### config.mk
export PLATFORM = asap7
export DESIGN_NAME = alu_issue_ctrl
export DESIGN_NICKNAME = d
export VERILOG_FILES = /design/src/rtl/alu_pkg.sv /design/src/rtl/alu_result_fifo.sv /design/src/rtl/alu_issue_ctrl.sv
export SDC_FILE = /design/constraint.sdc
export NUM_CORES = 1
export LEC_CHECK = 0
export ABC_AREA = 1
export ABC_CLOCK_PERIOD_IN_PS = 820
export BUFFER_PORTS_ARGS = -buffer_cell BUFx2_ASAP7_75t_R
export CORE_MARGIN = 1.5
export CORE_UTILIZATION = 50
export CORNER = WC
export CTS_CLUSTER_DIAMETER = 50
export DETAILED_ROUTE_END_ITERATION = 10
export HOLD_SLACK_MARGIN = 8.0
export PLACE_DENSITY_LB_ADDON = 0.05
export RECOVER_POWER = 25
export SETUP_SLACK_MARGIN = 2.0
export SKIP_CTS_REPAIR_TIMING = 1
export SYNTH_ARGS = -nofsm -noshare
export SYNTH_HDL_FRONTEND = slang
export SYNTH_SLANG_ARGS = --single-unit
### constraint.sdc
# times in ps, capacitances in fF
create_clock -name clk -period 820 [get_ports clk]
set_input_delay 123 -clock clk [delete_from_list [all_inputs] [get_ports clk]]
set_output_delay 123 -clock clk [all_outputs]
set_load 1 [all_outputs]
### src/rtl/alu_pkg.sv
// Shared definitions for the ALU issue/collect slice.
//   WIDTH/TAG_W : default operand and tag widths
//   OP_ADD/SUB  : ALU opcode encoding (1 = a+b, 0 = a-b)
//   result_t    : one result FIFO entry {result, tag} at default widths
package alu_pkg;

   localparam int   WIDTH  = 8;
   localparam int   TAG_W  = 2;
   localparam logic OP_ADD = 1'b1;
   localparam logic OP_SUB = 1'b0;

   typedef struct packed {
      logic [WIDTH-1:0] result;
      logic [TAG_W-1:0] tag;
   } result_t;

endpackage

### src/rtl/alu_result_fifo.sv
// Synchronous result FIFO, DEPTH entries of type T.
//   clk, rst_n : clock, asynchronous active-low reset (pointers/count only)
//   push_i     : write din_i at the tail
//   din_i      : entry to write
//   pop_i      : drop the head entry (caller guarantees non-empty)
//   count_o    : occupancy, 0..DEPTH
//   head_o     : head entry, valid while count_o != 0
module alu_result_fifo
   import alu_pkg::*;
#(
   parameter type T     = result_t,
   parameter int  DEPTH = 4
) (
   input  logic                     clk,
   input  logic                     rst_n,
   input  logic                     push_i,
   input  T                         din_i,
   input  logic                     pop_i,
   output logic [$clog2(DEPTH):0]   count_o,
   output T                         head_o
);

   localparam int PW = $clog2(DEPTH);

   T                mem_q [DEPTH];
   logic [PW-1:0]   wr_ptr_q, rd_ptr_q;
   logic [PW:0]     count_q;

   // Storage needs no reset: nothing is read until count_q says it was written.
   always_ff @(posedge clk) begin
      if (push_i) mem_q[wr_ptr_q] <= din_i;
   end

   // DEPTH is a power of two, so the pointers wrap on plain overflow.
   always_ff @(posedge clk or negedge rst_n) begin
      if (!rst_n) begin
         wr_ptr_q <= '0;
         rd_ptr_q <= '0;
         count_q  <= '0;
      end else begin
         if (push_i) wr_ptr_q <= wr_ptr_q + PW'(1);
         if (pop_i)  rd_ptr_q <= rd_ptr_q + PW'(1);
         case ({push_i, pop_i})
            2'b10:   count_q <= count_q + (PW+1)'(1);
            2'b01:   count_q <= count_q - (PW+1)'(1);
            default: count_q <= count_q;
         endcase
      end
   end

   assign count_o = count_q;
   assign head_o  = mem_q[rd_ptr_q];

endmodule

### src/rtl/alu_issue_ctrl.sv
// Issue/collect stage around a registered 1-cycle ALU.
//   in_*        : request channel (valid/ready), operands, op, tag
//   alu_a/b/op  : combinational copy of the request operands to the ALU
//   alu_out     : ALU result, valid the cycle after issue
//   out_*       : result channel (valid/ready), head result and tag
//   issued_cnt  : wrapping count of accepted requests
// A request is accepted only when its result already owns a FIFO slot
// (credit = FIFO occupancy + op in the ALU), so the FIFO cannot overflow.
module alu_issue_ctrl
   import alu_pkg::*;
#(
   parameter int WIDTH = alu_pkg::WIDTH,
   parameter int DEPTH = 4,
   parameter int TAG_W = alu_pkg::TAG_W
) (
   input  logic             clk,
   input  logic             rst_n,
   input  logic             in_valid,
   output logic             in_ready,
   input  logic [WIDTH-1:0] in_a,
   input  logic [WIDTH-1:0] in_b,
   input  logic             in_op,
   input  logic [TAG_W-1:0] in_tag,
   output logic [WIDTH-1:0] alu_a,
   output logic [WIDTH-1:0] alu_b,
   output logic             alu_op,
   input  logic [WIDTH-1:0] alu_out,
   output logic             out_valid,
   input  logic             out_ready,
   output logic [WIDTH-1:0] out_result,
   output logic [TAG_W-1:0] out_tag,
   output logic [15:0]      issued_cnt
);

   localparam int CW = $clog2(DEPTH) + 1;

   typedef struct packed {
      logic [WIDTH-1:0] result;
      logic [TAG_W-1:0] tag;
   } entry_t;

   logic             pipe_v_q;
   logic [TAG_W-1:0] pipe_tag_q;
   logic [15:0]      issued_cnt_q;
   logic             rdy_en_q;
   logic [CW-1:0]    fifo_cnt;
   logic [CW-1:0]    outstanding;
   logic             fire, pop;
   entry_t           push_ent, head_ent;

   assign alu_a  = in_a;
   assign alu_b  = in_b;
   assign alu_op = in_op;

   // Ops already holding a credit: stored results plus the one in the ALU.
   // This never exceeds DEPTH, so it fits in CW bits.
   assign outstanding = fifo_cnt + CW'(pipe_v_q);
   // rdy_en_q keeps in_ready low through reset and sets on the first edge after it.
   assign in_ready    = rdy_en_q && (outstanding < CW'(DEPTH));
   assign fire        = in_valid && in_ready;
   assign out_valid   = (fifo_cnt != '0);
   assign pop         = out_valid && out_ready;

   always_ff @(posedge clk or negedge rst_n) begin
      if (!rst_n) begin
         rdy_en_q     <= 1'b0;
         pipe_v_q     <= 1'b0;
         pipe_tag_q   <= '0;
         issued_cnt_q <= '0;
      end else begin
         rdy_en_q     <= 1'b1;
         pipe_v_q     <= fire;
         pipe_tag_q   <= in_tag;
         issued_cnt_q <= issued_cnt_q + 16'(fire);
      end
   end

   // alu_out is only captured while pipe_v_q marks a live op.
   assign push_ent.result = alu_out;
   assign push_ent.tag    = pipe_tag_q;

   alu_result_fifo #(
      .T     (entry_t),
      .DEPTH (DEPTH)
   ) u_fifo (
      .clk     (clk),
      .rst_n   (rst_n),
      .push_i  (pipe_v_q),
      .din_i   (push_ent),
      .pop_i   (pop),
      .count_o (fifo_cnt),
      .head_o  (head_ent)
   );

   assign out_result = head_ent.result;
   assign out_tag    = head_ent.tag;
   assign issued_cnt = issued_cnt_q;

endmodule

* Word-level counts from Yosys, hierarchy flattened
Memory sizes are Yosys's and may differ from the RTL's.
Cells that the tools add are included.
** Cells by class
- Add/subtract/negate cells :: 6
- Order comparisons :: 1
- Equality and inequality tests :: 2
- Multiplexer cells :: 3
- Reductions and logical operators :: 5
** Operators with widths (count)
- 16-bit by 1-bit adder with 16-bit output :: 1
- 3-bit case mux with 2 select lines :: 1
- 2-bit by 1-bit adder with 2-bit output (second input constant) :: 2
- 3-bit by 1-bit adder with 3-bit output :: 1
- 3-bit by 1-bit adder with 3-bit output (second input constant) :: 1
- 1-bit logical AND :: 3
- 3-bit < comparator (second input constant) :: 1
- 3-bit nonzero test :: 1
- 3-bit by 1-bit subtractor with 3-bit output (second input constant) :: 1
- 2-bit by 1-bit == test with 1-bit output (second input constant) :: 1
- 2-bit == test (second input constant) :: 1
- 1-bit two-way mux :: 2
- 2-bit nonzero test :: 1
** Word-level totals
- Register bits :: 27
- Memory bits (writable) :: 40
- Input bits :: 31
- Output and inout bits :: 45
- Word-level logic and storage cells :: 25
- Memories :: 1
** Memories
- u_fifo.mem_q :: words 4, width 10, rd ports 1, clocked after memory_dff 0, wr ports 1, line alu_result_fifo.sv:25 : T mem_q [DEPTH];

* Depth between registers and ports, before layout
Gate-level depths: netlist of run 1.
- Word-level depth :: 5
- Depth in mapped cells :: 7

* Modules after synthesis
From an unflattened synthesis of run 1, not the netlist that was laid out.
** Second synthesis, totals
- Cells, all modules :: 355
- Area total of the unflattened synthesis :: 50.680 um^2
** Modules (own cells, without submodules)
- alu_result_fifo :: instances 1, cells each 236, area each 33.432 um^2
- alu_issue_ctrl :: instances 1, cells each 119, area each 17.248 um^2

* Least setup slack after synthesis of run 1
No wires, ideal clock.
- Kind :: register to register
- From :: register u_fifo.count_q[0], in the netlist u_fifo.count_o[0]
- To :: register issued_cnt_q[14], in the netlist issued_cnt[14]
- Library setup time :: 35.3 ps
- Data arrival time :: 371.6 ps
- Data required time :: 784.7 ps
- Slack :: 413.0 ps
- Cell stages (with the launch flop) :: 8
- Buffers on the path :: 0
- Clock period less this slack :: 407.0 ps
- Cell sequence :: DFFASRHQNx1 -> NOR2x2 -> AO21x2 -> NAND3x2 -> NOR3x2 -> NAND3x1 -> INVx1 -> NOR2x2
** Between the ends
- Longest elaborated chain between the ends :: 5
** Ends and longest elaborated chain
- start: declaration :: line alu_result_fifo.sv:27 : logic [PW:0] count_q;
- start signal: assignment :: line alu_result_fifo.sv:44 : 2'b10: count_q <= count_q + (PW+1)'(1);
- start signal: assignment :: line alu_result_fifo.sv:45 : 2'b01: count_q <= count_q - (PW+1)'(1);
- start signal: assignment :: line alu_result_fifo.sv:46 : default: count_q <= count_q;
- 3-bit by 1-bit adder with 3-bit output :: line alu_issue_ctrl.sv:57 : assign outstanding = fifo_cnt + CW'(pipe_v_q);
- 3-bit < comparator :: line alu_issue_ctrl.sv:59 : assign in_ready = rdy_en_q && (outstanding < CW'(DEPTH));
- 1-bit logical AND :: line alu_issue_ctrl.sv:59
- 1-bit logical AND :: line alu_issue_ctrl.sv:60 : assign fire = in_valid && in_ready;
- 16-bit by 1-bit adder with 16-bit output :: line alu_issue_ctrl.sv:74 : issued_cnt_q <= issued_cnt_q + 16'(fire);
- end signal: assignment :: line alu_issue_ctrl.sv:74
- end: declaration :: line alu_issue_ctrl.sv:44 : logic [15:0] issued_cnt_q;
Every way passes these cells.
A chain may end at the register's enable or synchronous reset.

* Worst setup path after layout of run 1
- From :: register u_fifo.rd_ptr_q[1]
- To :: output out_result[0]
** Between the ends
- Longest elaborated chain between the ends :: 1
** Ends and longest elaborated chain
- start: declaration :: line alu_result_fifo.sv:26 : logic [PW-1:0] wr_ptr_q, rd_ptr_q;
- start signal: assignment :: line alu_result_fifo.sv:42 : if (pop_i) rd_ptr_q <= rd_ptr_q + PW'(1);
- memory read 4 x 10 bit
- end: declaration :: line alu_issue_ctrl.sv:30 : output logic [WIDTH-1:0] out_result,
Every way passes these cells.

==> key figures, run 1 <==
Status
  – Status: finished clean

Routing
  – DRT antenna net count: 0
  – Drt total wl: 768 um
  – Routed WL per cell: roughly 1.7 um
  – Starting DRT DRC Count: between 40 and 50
  – Via count: roughly 2,800
  – First-pass iteration count of the detailed router: 4
  – Vias per Instance: ~6.1
  – Post-route DRC: 0

Floorplanning
  – Area of the core: 90.3 sq um
  – FP Rows: 35
  – Die width: 12.6 um
  – Die H: ~13 um
  – I/O pin total: 76
  – Die Footprint: 159 sq um
  – Initial Util: 0.510

Worst setup path
  – R2r startpoint: u_fifo.count_o[0]$_DFFE_PN0P_
  – Crit end category: primary output
  – Crit Path Max Fanout: 21
  – Setup crit start: u_fifo.rd_ptr_q[1]$_DFFE_PN0P_
  – Req. time, crit path: 697 ps
  – Critical path class: flip-flop to primary output
  – Startpoint Class: flip-flop
  – WP data arrival: 518 ps

Global route
  – Vias in the first global route: 2,632
  – Total gr overflow: 0
  – GRT Overall Usage: 0.0606
  – First-pass GRT wire length: 1270 um
  – Largest net degree at the start of global routing: 28

Pwr
  – Internal: about 230 uW
  – Leak Pwr: 511 nW
  – Comb pwr share: 0.416
  – P_sw: 115 uW
  – IR Drop Worst-Case VDD: 1.83 mV
  – Total chip power: 348 uW
  – Clock power share: 0.144
  – Switching share of total power: 0.330
  – P per Cell Area: 6690 mW/mm^2
  – Sequential share of power: 0.439

Layout
  – Filler Cell Count: between 400 and 500
  – Design area: 52.1 sq um
  – Nets@finish: between 400 and 500
  – Share of layout cells above drive strength 1: 0.259
  – Number of diodes: 0
  – Area delta synth->final: 12.9%

Synth
  – Synthesis Warnings: 1
  – Main flop type after synthesis: DFFHQNx1
  – Yosys cell types: 26
  – Share of the synthesized area in the top cell type: 0.253
  – Main combinational cell family by area after synthesis: simple AND/OR/NAND/NOR gates
  – Cell with the most instances after synthesis: AO21x1
  – Mapped Area: 46.1 sq um
  – Async set-or-reset flop fraction in the synthesized netlist: 0.403
  – #FFs+latches synth: 67
  – Synth area leaders: DFFHQNx1 (25%), DFFASRHQNx1 (22%), AO21x1 (14%)
  – Top cells by count, synth: AO21x1 (73), DFFHQNx1 (40), NOR2x1 (39)
  – Compound-Gate Fraction of Synth Area: 0.181
  – Synthesized area per cell: roughly 0.14 sq um
  – Seq/Total Area, Yosys: 0.475
  – Post-synthesis adder-cell area fraction: 0
  – Post-Syn Instances: 328
  – Largest area contributor in the netlist: DFFHQNx1
  – Simple-Gate Fraction of Synth Area: 0.208
  – Xor/xnor share of the synthesized area: 0.0598

CTS
  – CTS buffer count: 9
  – Total clock sinks: 67
  – Clock Latency Late Sink: 95 ps
  – CTS H-Tree Depth: 3
  – CTS tree: built
  – Max Root-Sink Buffers: 2
  – Clock slew at reported path FFs: 48 ps
  – CTS root buf: BUFx2

Timing
  – Final hold vios: 0
  – Worst hold slack: 25.1 ps
  – Tcrit/Tclk final: 0.782
  – Clock skew: 10.1 ps
  – RSZ-0062 raised after global routing: no
  – Slew Limit Headroom: 0.183
  – Final setup fails: 0
  – Worst-margin pin slew: 262 ps
  – PnR worst setup slack: 179 ps
  – Pins Over Slew Limit: 0
  – Highest clock rate: 1560 MHz
  – Final TNS setup: 0 ps
  – Crit path time final: about 640 ps

Hold path
  – Hold Crit Start: in_tag[0]
  – Hold/Removal Path Class: primary input to flip-flop

Placement
  – IO buf count: 41
  – HPWL Detailed: 542 um
  – Place WS: 282 ps
  – DP Area: about 50 sq um
  – Final RePlAce weighted congestion: just over 0.5

Job
  – Max Cap Violations: 0
logic make-up (layout without fill, tap and decap cells):
kind of cell	Yosys count	in the layout
AO/OA/AOI/OAI	91	91
other	1	28
buffers and inverters	58	89
XOR/XNOR	17	17
flip-flops	67	67
AND/OR/NAND/NOR	94	94
cells in the final DEF, fill, tap and decap left out, types with 2 or more instances in the layout:
| cell type | count |
|---|---|
| AND2x2 | 4 |
| AND3x1 | 5 |
| AND4x1 | 3 |
| AO21x1 | 73 |
| AOI21x1 | 4 |
| BUFx2 | 56 |
| BUFx4f | 2 |
| DFFASRHQNx1 | 27 |
| DFFHQNx1 | 40 |
| INVx1 | 25 |
| INVx2 | 3 |
| NAND2x1 | 24 |
| NAND3x1 | 7 |
| NOR2x1 | 39 |
| NOR2x2 | 2 |
| NOR3x1 | 3 |
| OA21x2 | 11 |
| OR3x1 | 4 |
| TIEHIx1 | 28 |
| XOR2x1 | 2 |
| XOR2x2 | 15 |
state kept, by name, summed over array words and instances, names as in the netlist:
name	cells
u_fifo.rd_ptr_q	2
u_fifo.count_o	3
rdy_en_q	1
pipe_v_q	1
issued_cnt	16
pipe_tag_q	2
u_fifo.wr_ptr_q	2
u_fifo.mem_q	40
power groups by stage:
stage	Combinational, mW	Clock (mW)	Sequential [mW]
detailed placement	0.146	0	0.156
floorplan	0.123	0	0.152
finish	0.145	0.0503	0.153
CTS	0.147	0.0515	0.153
global route	0.154	0.0538	0.156
global placement	0.145	0	0.157
per-layer routing:
layer / vias to the layer above / GRT usage / wire (um)
M1: 1121 / - / -
M2: 1476 / 0.134 / 313
M3: 115 / 0.110 / 346
M4: 65 / 0.0341 / 72
M5: 4 / 0.0210 / 34
M6: 0 / 0.00116 / 0
M7: - / 0 / 0
worst paths after layout:
check,slack (ps),cells after the start,to
setup / recovery,179,6,out_result[0]
hold / removal,25,1,pipe_tag_q[0]$_DFF_PN0_
setup reg to reg,384,7,issued_cnt[14]$_DFF_PN0_
hold reg to reg,89,1,issued_cnt[15]$_DFF_PN0_
max in group asynchronous,715,1,issued_cnt[2]$_DFF_PN0_
min in group asynchronous,48,1,issued_cnt[15]$_DFF_PN0_
stage by stage:
stage               cells   util
floorplan             355      -
global placement      440  0.558
detailed placement    440  0.558
CTS                   455  0.575
global route          456  0.576
finish                456  0.576
critical path, stage by stage (launching register included):
cell and delay [ps]:
DFFASRHQNx1 88, BUFx2 73, INVx1 115, AO21x1 61, AO21x1 37, NAND2x1 18, BUFx2 30
area by class of cell:
| type | instances | area [sq um] | share of cell area |
|---|---|---|---|
| clock buffer | 14 | 1.50 | 0.0289 |
| clock inverter | 1 | 0.0729 | 0.00140 |
| inverter | 28 | 1.27 | 0.0244 |
| multi-input combinational | 202 | 20.7 | 0.397 |
| sequential | 67 | 21.9 | 0.421 |
| tap | 70 | 2.04 | 0.0392 |
| tie | 28 | 1.22 | 0.0235 |
| timing repair buffer | 46 | 3.35 | 0.0644 |
No activity file was read; power rests on OpenSTA's default activity.
==> run 2: changes to the inputs <==
Settings changed: ABC_CLOCK_PERIOD_IN_PS 820 to 535.
Clock period 820 ps to 535 ps, I/O delays scaled along.
==> run 2 against run 1 <==
Clock-buffer cell count grew 1. Critical endpoint is now out_result[7]. Via count is 2.7% higher. Clock skew up 1.3 ps.
==> key figures, run 2 (synthesized netlist as in run 1, its figures left out) <==
Layout
  – Area delta synth->final: 15.5%
  – Reg area: 21.9 sq um
  – Max reg flops: 40
  – Most common library cell in the layout ignoring fill and taps: AO21x1
  – Filler Cell Count: 526
  – Number of diodes: 0
  – Footprint of the multi-input gates: around 21 sq um
  – Reg with most FFs: u_fifo.mem_q
  – Share of layout cells above drive strength 1: 0.274
  – Commonest non-fill, non-tap cells in the layout: AO21x1 (73), BUFx2 (61), DFFHQNx1 (40), NOR2x1 (39), TIEHIx1 (28)
  – Nets@finish: 420

CTS
  – Max Root-Sink Buffers: 2
  – Total clock sinks: 67
  – CTS H-Tree Depth: 3
  – Clock slew at reported path FFs: around 52 ps
  – Clock Latency Late Sink: 97 ps
  – CTS buffer count: 9
  – CTS tree: built
  – CTS root buf: BUFx2

Timing
  – Final TNS setup: 0 ps
  – RSZ-0062 raised after global routing: no
  – Final setup fails: 0
  – Final hold vios: 0
  – Slew Limit Headroom: 0.426
  – Worst-margin pin slew: 184 ps
  – Pins Over Slew Limit: 0
  – Clock skew: roughly 11 ps
  – Highest clock rate: 2000 MHz
  – Crit path time final: 500 ps
  – Tcrit/Tclk final: 0.935
  – PnR worst setup slack: 34.8 ps

Global route
  – GRT Overall Usage: 0.0601
  – Vias in the first global route: 2,685
  – Total gr overflow: 0
  – First-pass GRT wire length: 1260 um
  – Largest net degree at the start of global routing: 28

Worst setup path
  – Crit end category: primary output
  – WP data arrival: around 420 ps
  – Crit Path Max Fanout: 13
  – Startpoint Class: flip-flop
  – Critical path class: flip-flop to primary output
  – Req. time, crit path: 455 ps

Floorplanning
  – FP Rows: 35
  – I/O pin total: between 70 and 80
  – Die width: about 13 um
  – Die H: 12.6 um
  – Area of the core: 90.3 sq um
  – Initial Util: 0.510
  – Die Footprint: 159 sq um

Placement
  – HPWL Detailed: 549 um
  – Place WS: 101 ps
  – IO buf count: 41
  – Final RePlAce weighted congestion: about 0.5

Pwr
  – Leak Pwr: 535 nW
  – P per Cell Area: 10,500 mW/mm^2
  – IR Drop Worst-Case VDD: 3.23 mV

Routing
  – First-pass iteration count of the detailed router: 3
  – DRT antenna net count: 0
  – Starting DRT DRC Count: 55
  – Drt total wl: 777 um
  – Via count: ~2,900
  – Post-route DRC: 0
  – Routed WL per cell: 1.67 um
  – Vias per Instance: 6.16

Hold path
  – Hold/Removal Path Class: primary input to flip-flop

Job
  – Max Cap Violations: 0

Status
  – Status: finished clean
==> run 2: path summary, 6_finish.rpt <==
kind | start | end | slack, ps | cells after the start
max reg2reg | u_fifo.count_o[0]$_DFFE_PN0P_ | issued_cnt[14]$_DFF_PN0_ | 91 | 7
max | u_fifo.rd_ptr_q[1]$_DFFE_PN0P_ | out_result[7] | 35 | 6
min | alu_out[3] | u_fifo.mem_q[1][5]$_DFFE_PP_ | 17 | 2
min reg2reg | issued_cnt[15]$_DFF_PN0_ | issued_cnt[15]$_DFF_PN0_ | 89 | 1
min in group asynchronous | rst_n | issued_cnt[11]$_DFF_PN0_ | 29 | 2
max in group asynchronous | rst_n | u_fifo.rd_ptr_q[0]$_DFFE_PN0P_ | 452 | 2
==> run 2: stage by stage <==
stage,hold WS [ps],util,cells,total power [mW],instance area (sq um)
6_report,16.8,0.589,464,0.558,53.2
5_1_grt,9.51,0.589,464,0.580,53.2
4_1_cts,-28.9,0.585,459,0.562,52.9
3_5_place_dp,87.2,0.562,443,0.466,50.7
3_3_place_gp,87.0,0.562,443,0.466,50.7
2_1_floorplan,52.0,-,355,0.421,47.3
==> run 2: area by class of cell <==
| cell class | instances | area share |
|---|---|---|
| multi-input combinational | 202 | 0.389 |
| tie | 28 | 0.0230 |
| tap | 70 | 0.0384 |
| clock buffer | 15 | 0.0384 |
| clock inverter | 1 | 0.00137 |
| timing repair buffer | 53 | 0.0748 |
| inverter | 28 | 0.0238 |
| sequential | 67 | 0.412 |
==> run 2: layer usage <==
layer  share of wire  track usage  wire (um)  up-vias
M1                 -            -          -     1136
M2              0.42        0.137        329     1528
M3              0.43        0.108        334      123
M4             0.088       0.0236         68       66
M5             0.057       0.0278         44        4
M6                 0      0.00116          0        0
M7                 0            0          0        -
==> run 2: worst max-delay path, cell delays in order, from the launching register on <==
cell and delay (ps):
DFFASRHQNx1 104, INVx1 64, BUFx6f 54, AO21x1 31, AO21x1 27, NAND2x1 14, BUFx2 30
==> run 2: where the power goes <==
group | switching, mW | leakage (nW) | total, mW | internal (mW)
logic | 0.102 | 307 | 0.230 | 0.128
clock network | 0.0412 | 38.3 | 0.0971 | 0.0559
registers | 0.0371 | 189 | 0.231 | 0.193
total | 0.180 | 535 | 0.558 | 0.377
==> run 3: changes to the inputs <==
Settings changed: PLACE_DENSITY set to 0.78, PLACE_DENSITY_LB_ADDON 0.05 to not set.
==> run 3 against run 2 <==
Utilization down 0.89 points. First-iteration DRC count down 11%. Critical path depth down 1. Clock skew down 0.91 ps. Final cell count unchanged. Total power down 5.1%. Sequential power about the same. Combinational power about the same. Wire length down 3.3%. Register-to-register slack better by 12 ps. Hold slack better by 1.4 ps.
==> key figures, run 3 (synthesized netlist as in run 1, its figures left out) <==
Routing
  – M2 wire length: about 290 um
  – DRT antenna net count: 0
  – Routed WL per cell: about 1.6 um
  – M3 wire len: 346 um
  – Via count: 2,885
  – Drt total wl: 751 um
  – Vias per Instance: 6.22
  – First-pass iteration count of the detailed router: 2
  – DR WL M4: a little over 80 um
  – Starting DRT DRC Count: 49
  – Post-route DRC: 0

Timing
  – Highest clock rate: 2020 MHz
  – Worst-margin pin slew: 181 ps
  – Final hold vios: 0
  – Crit path time final: 496 ps
  – RSZ-0062 raised after global routing: no
  – Final setup fails: 0
  – Final TNS setup: 0 ps
  – Slew Limit Headroom: 0.434
  – Clock skew: around 10 ps
  – Pins Over Slew Limit: 0
  – Tcrit/Tclk final: 0.926

Worst setup path
  – Max stage delay cell, worst path: DFFASRHQNx1
  – Cell family with most CP delay: flip-flops
  – Req. time, crit path: between 400 and 500 ps
  – WP data arrival: 415 ps
  – Crit Path Max Fanout: 20
  – CP peak stage delay: roughly 110 ps
  – Critical Path, Cell by Cell: BUFx2 -> AO21x1 -> AO21x1 -> NAND2x1 -> BUFx2
  – Crit end category: primary output
  – Crit path buffers/inverters: 2
  – Critical path class: flip-flop to primary output
  – Startpoint Class: flip-flop

Layout
  – Number of diodes: 0
  – Most common library cell in the layout ignoring fill and taps: AO21x1
  – Area delta synth->final: 13.7%
  – Nets@finish: 420
  – Share of layout cells above drive strength 1: 0.277
  – Reg with most FFs: u_fifo.mem_q
  – Commonest non-fill, non-tap cells in the layout: AO21x1 (73), BUFx2 (64), DFFHQNx1 (40), NOR2x1 (39), TIEHIx1 (28)
  – Max reg flops: 40
  – Final core utilization: 0.580

Floorplanning
  – Die H: 12.6 um
  – Die width: 12.6 um
  – Die Footprint: around 160 sq um
  – Area of the core: 90.3 sq um
  – I/O pin total: 76
  – FP Rows: 35
  – Initial Util: 0.510

Pwr
  – Leak Pwr: around 510 nW
  – IR Drop Worst-Case VDD: 3.30 mV
  – P per Cell Area: around 10,000 mW/mm^2

Global route
  – GRT Overall Usage: 0.0590
  – Total gr overflow: 0
  – First-pass GRT wire length: 1240 um
  – Largest net degree at the start of global routing: 28
  – Vias in the first global route: 2,614

Status
  – Status: finished clean

CTS
  – CTS root buf: BUFx2
  – CTS tree: built
  – Total clock sinks: 67
  – CTS buffer count: 9
  – Clock slew at reported path FFs: around 49 ps
  – Max Root-Sink Buffers: 2
  – CTS H-Tree Depth: 3
  – Clock Latency Late Sink: ~95 ps

Placement
  – Final RePlAce weighted congestion: between 0.5 and 0.6
  – HPWL Detailed: 522 um
  – IO buf count: 41

Job
  – Max Cap Violations: 0

Hold path
  – Hold/Removal Path Class: primary input to flip-flop
## run 3: cell types whose count changed in the layout (fill, tap and decap cells not counted)
cell    change
BUFx2       +3
BUFx24      -2
INVx2       +1
INVx1       -1
BUFx5       -1
BUFx6f      -1
BUFx4       +1
## run 3: final cells by class
cell class | instances | area (sq um)
well taps | 70 | 2.04
fillers | 469 | 37.9
flip-flops and latches | 67 | 21.9
multi-input cells | 202 | 20.7
repair buffers | 53 | 3.86
inverters | 28 | 1.28
clock buffers | 15 | 1.34
tie cells | 28 | 1.22
clock inverters | 1 | 0.0729
## run 3: path summary, 6_finish.rpt
| kind | slack, ps | cells past startpoint | to | from |
|---|---|---|---|---|
| hold reg to reg | 89 | 1 | issued_cnt[15]$_DFF_PN0_ | issued_cnt[15]$_DFF_PN0_ |
| setup / recovery | 39 | 5 | out_tag[0] | u_fifo.rd_ptr_q[1]$_DFFE_PN0P_ |
| min in group asynchronous | 28 | 2 | issued_cnt[8]$_DFF_PN0_ | rst_n |
| setup reg to reg | 103 | 7 | issued_cnt[14]$_DFF_PN0_ | u_fifo.count_o[0]$_DFFE_PN0P_ |
| hold / removal | 18 | 2 | u_fifo.mem_q[2][2]$_DFFE_PP_ | alu_out[0] |
| max in group asynchronous | 453 | 2 | u_fifo.count_o[2]$_DFFE_PN0P_ | rst_n |
## run 3: through the flow
step                      total power, mW  worst slack [ps]  hold WS, ps  area (sq um)  instances
final                               0.530              39.4         18.2          52.4        464
after global routing                0.552              16.3         8.73          52.4        464
after CTS                           0.532              13.7        -24.0          52.0        459
after floorplan                     0.421               128         52.0          47.3        355
after global placement              0.462               114         87.2          50.6        443
after detailed placement            0.465               106         87.2          50.6        443
## run 3: where the power goes
part,total (mW),internal [mW],switching (mW),leakage (nW)
clock,0.0691,0.0305,0.0385,21.1
sequential,0.231,0.193,0.0373,189
combinational,0.230,0.127,0.103,303
## run 3: layer usage
layer  vias to the layer above  part of all wire  track usage
M1                        1137                 -            -
M2                        1530              0.38        0.132
M3                         148              0.46        0.106
M4                          66              0.11       0.0312
M5                           4             0.044       0.0222
M6                           0                 0     0.000772
M7                           -                 0            0
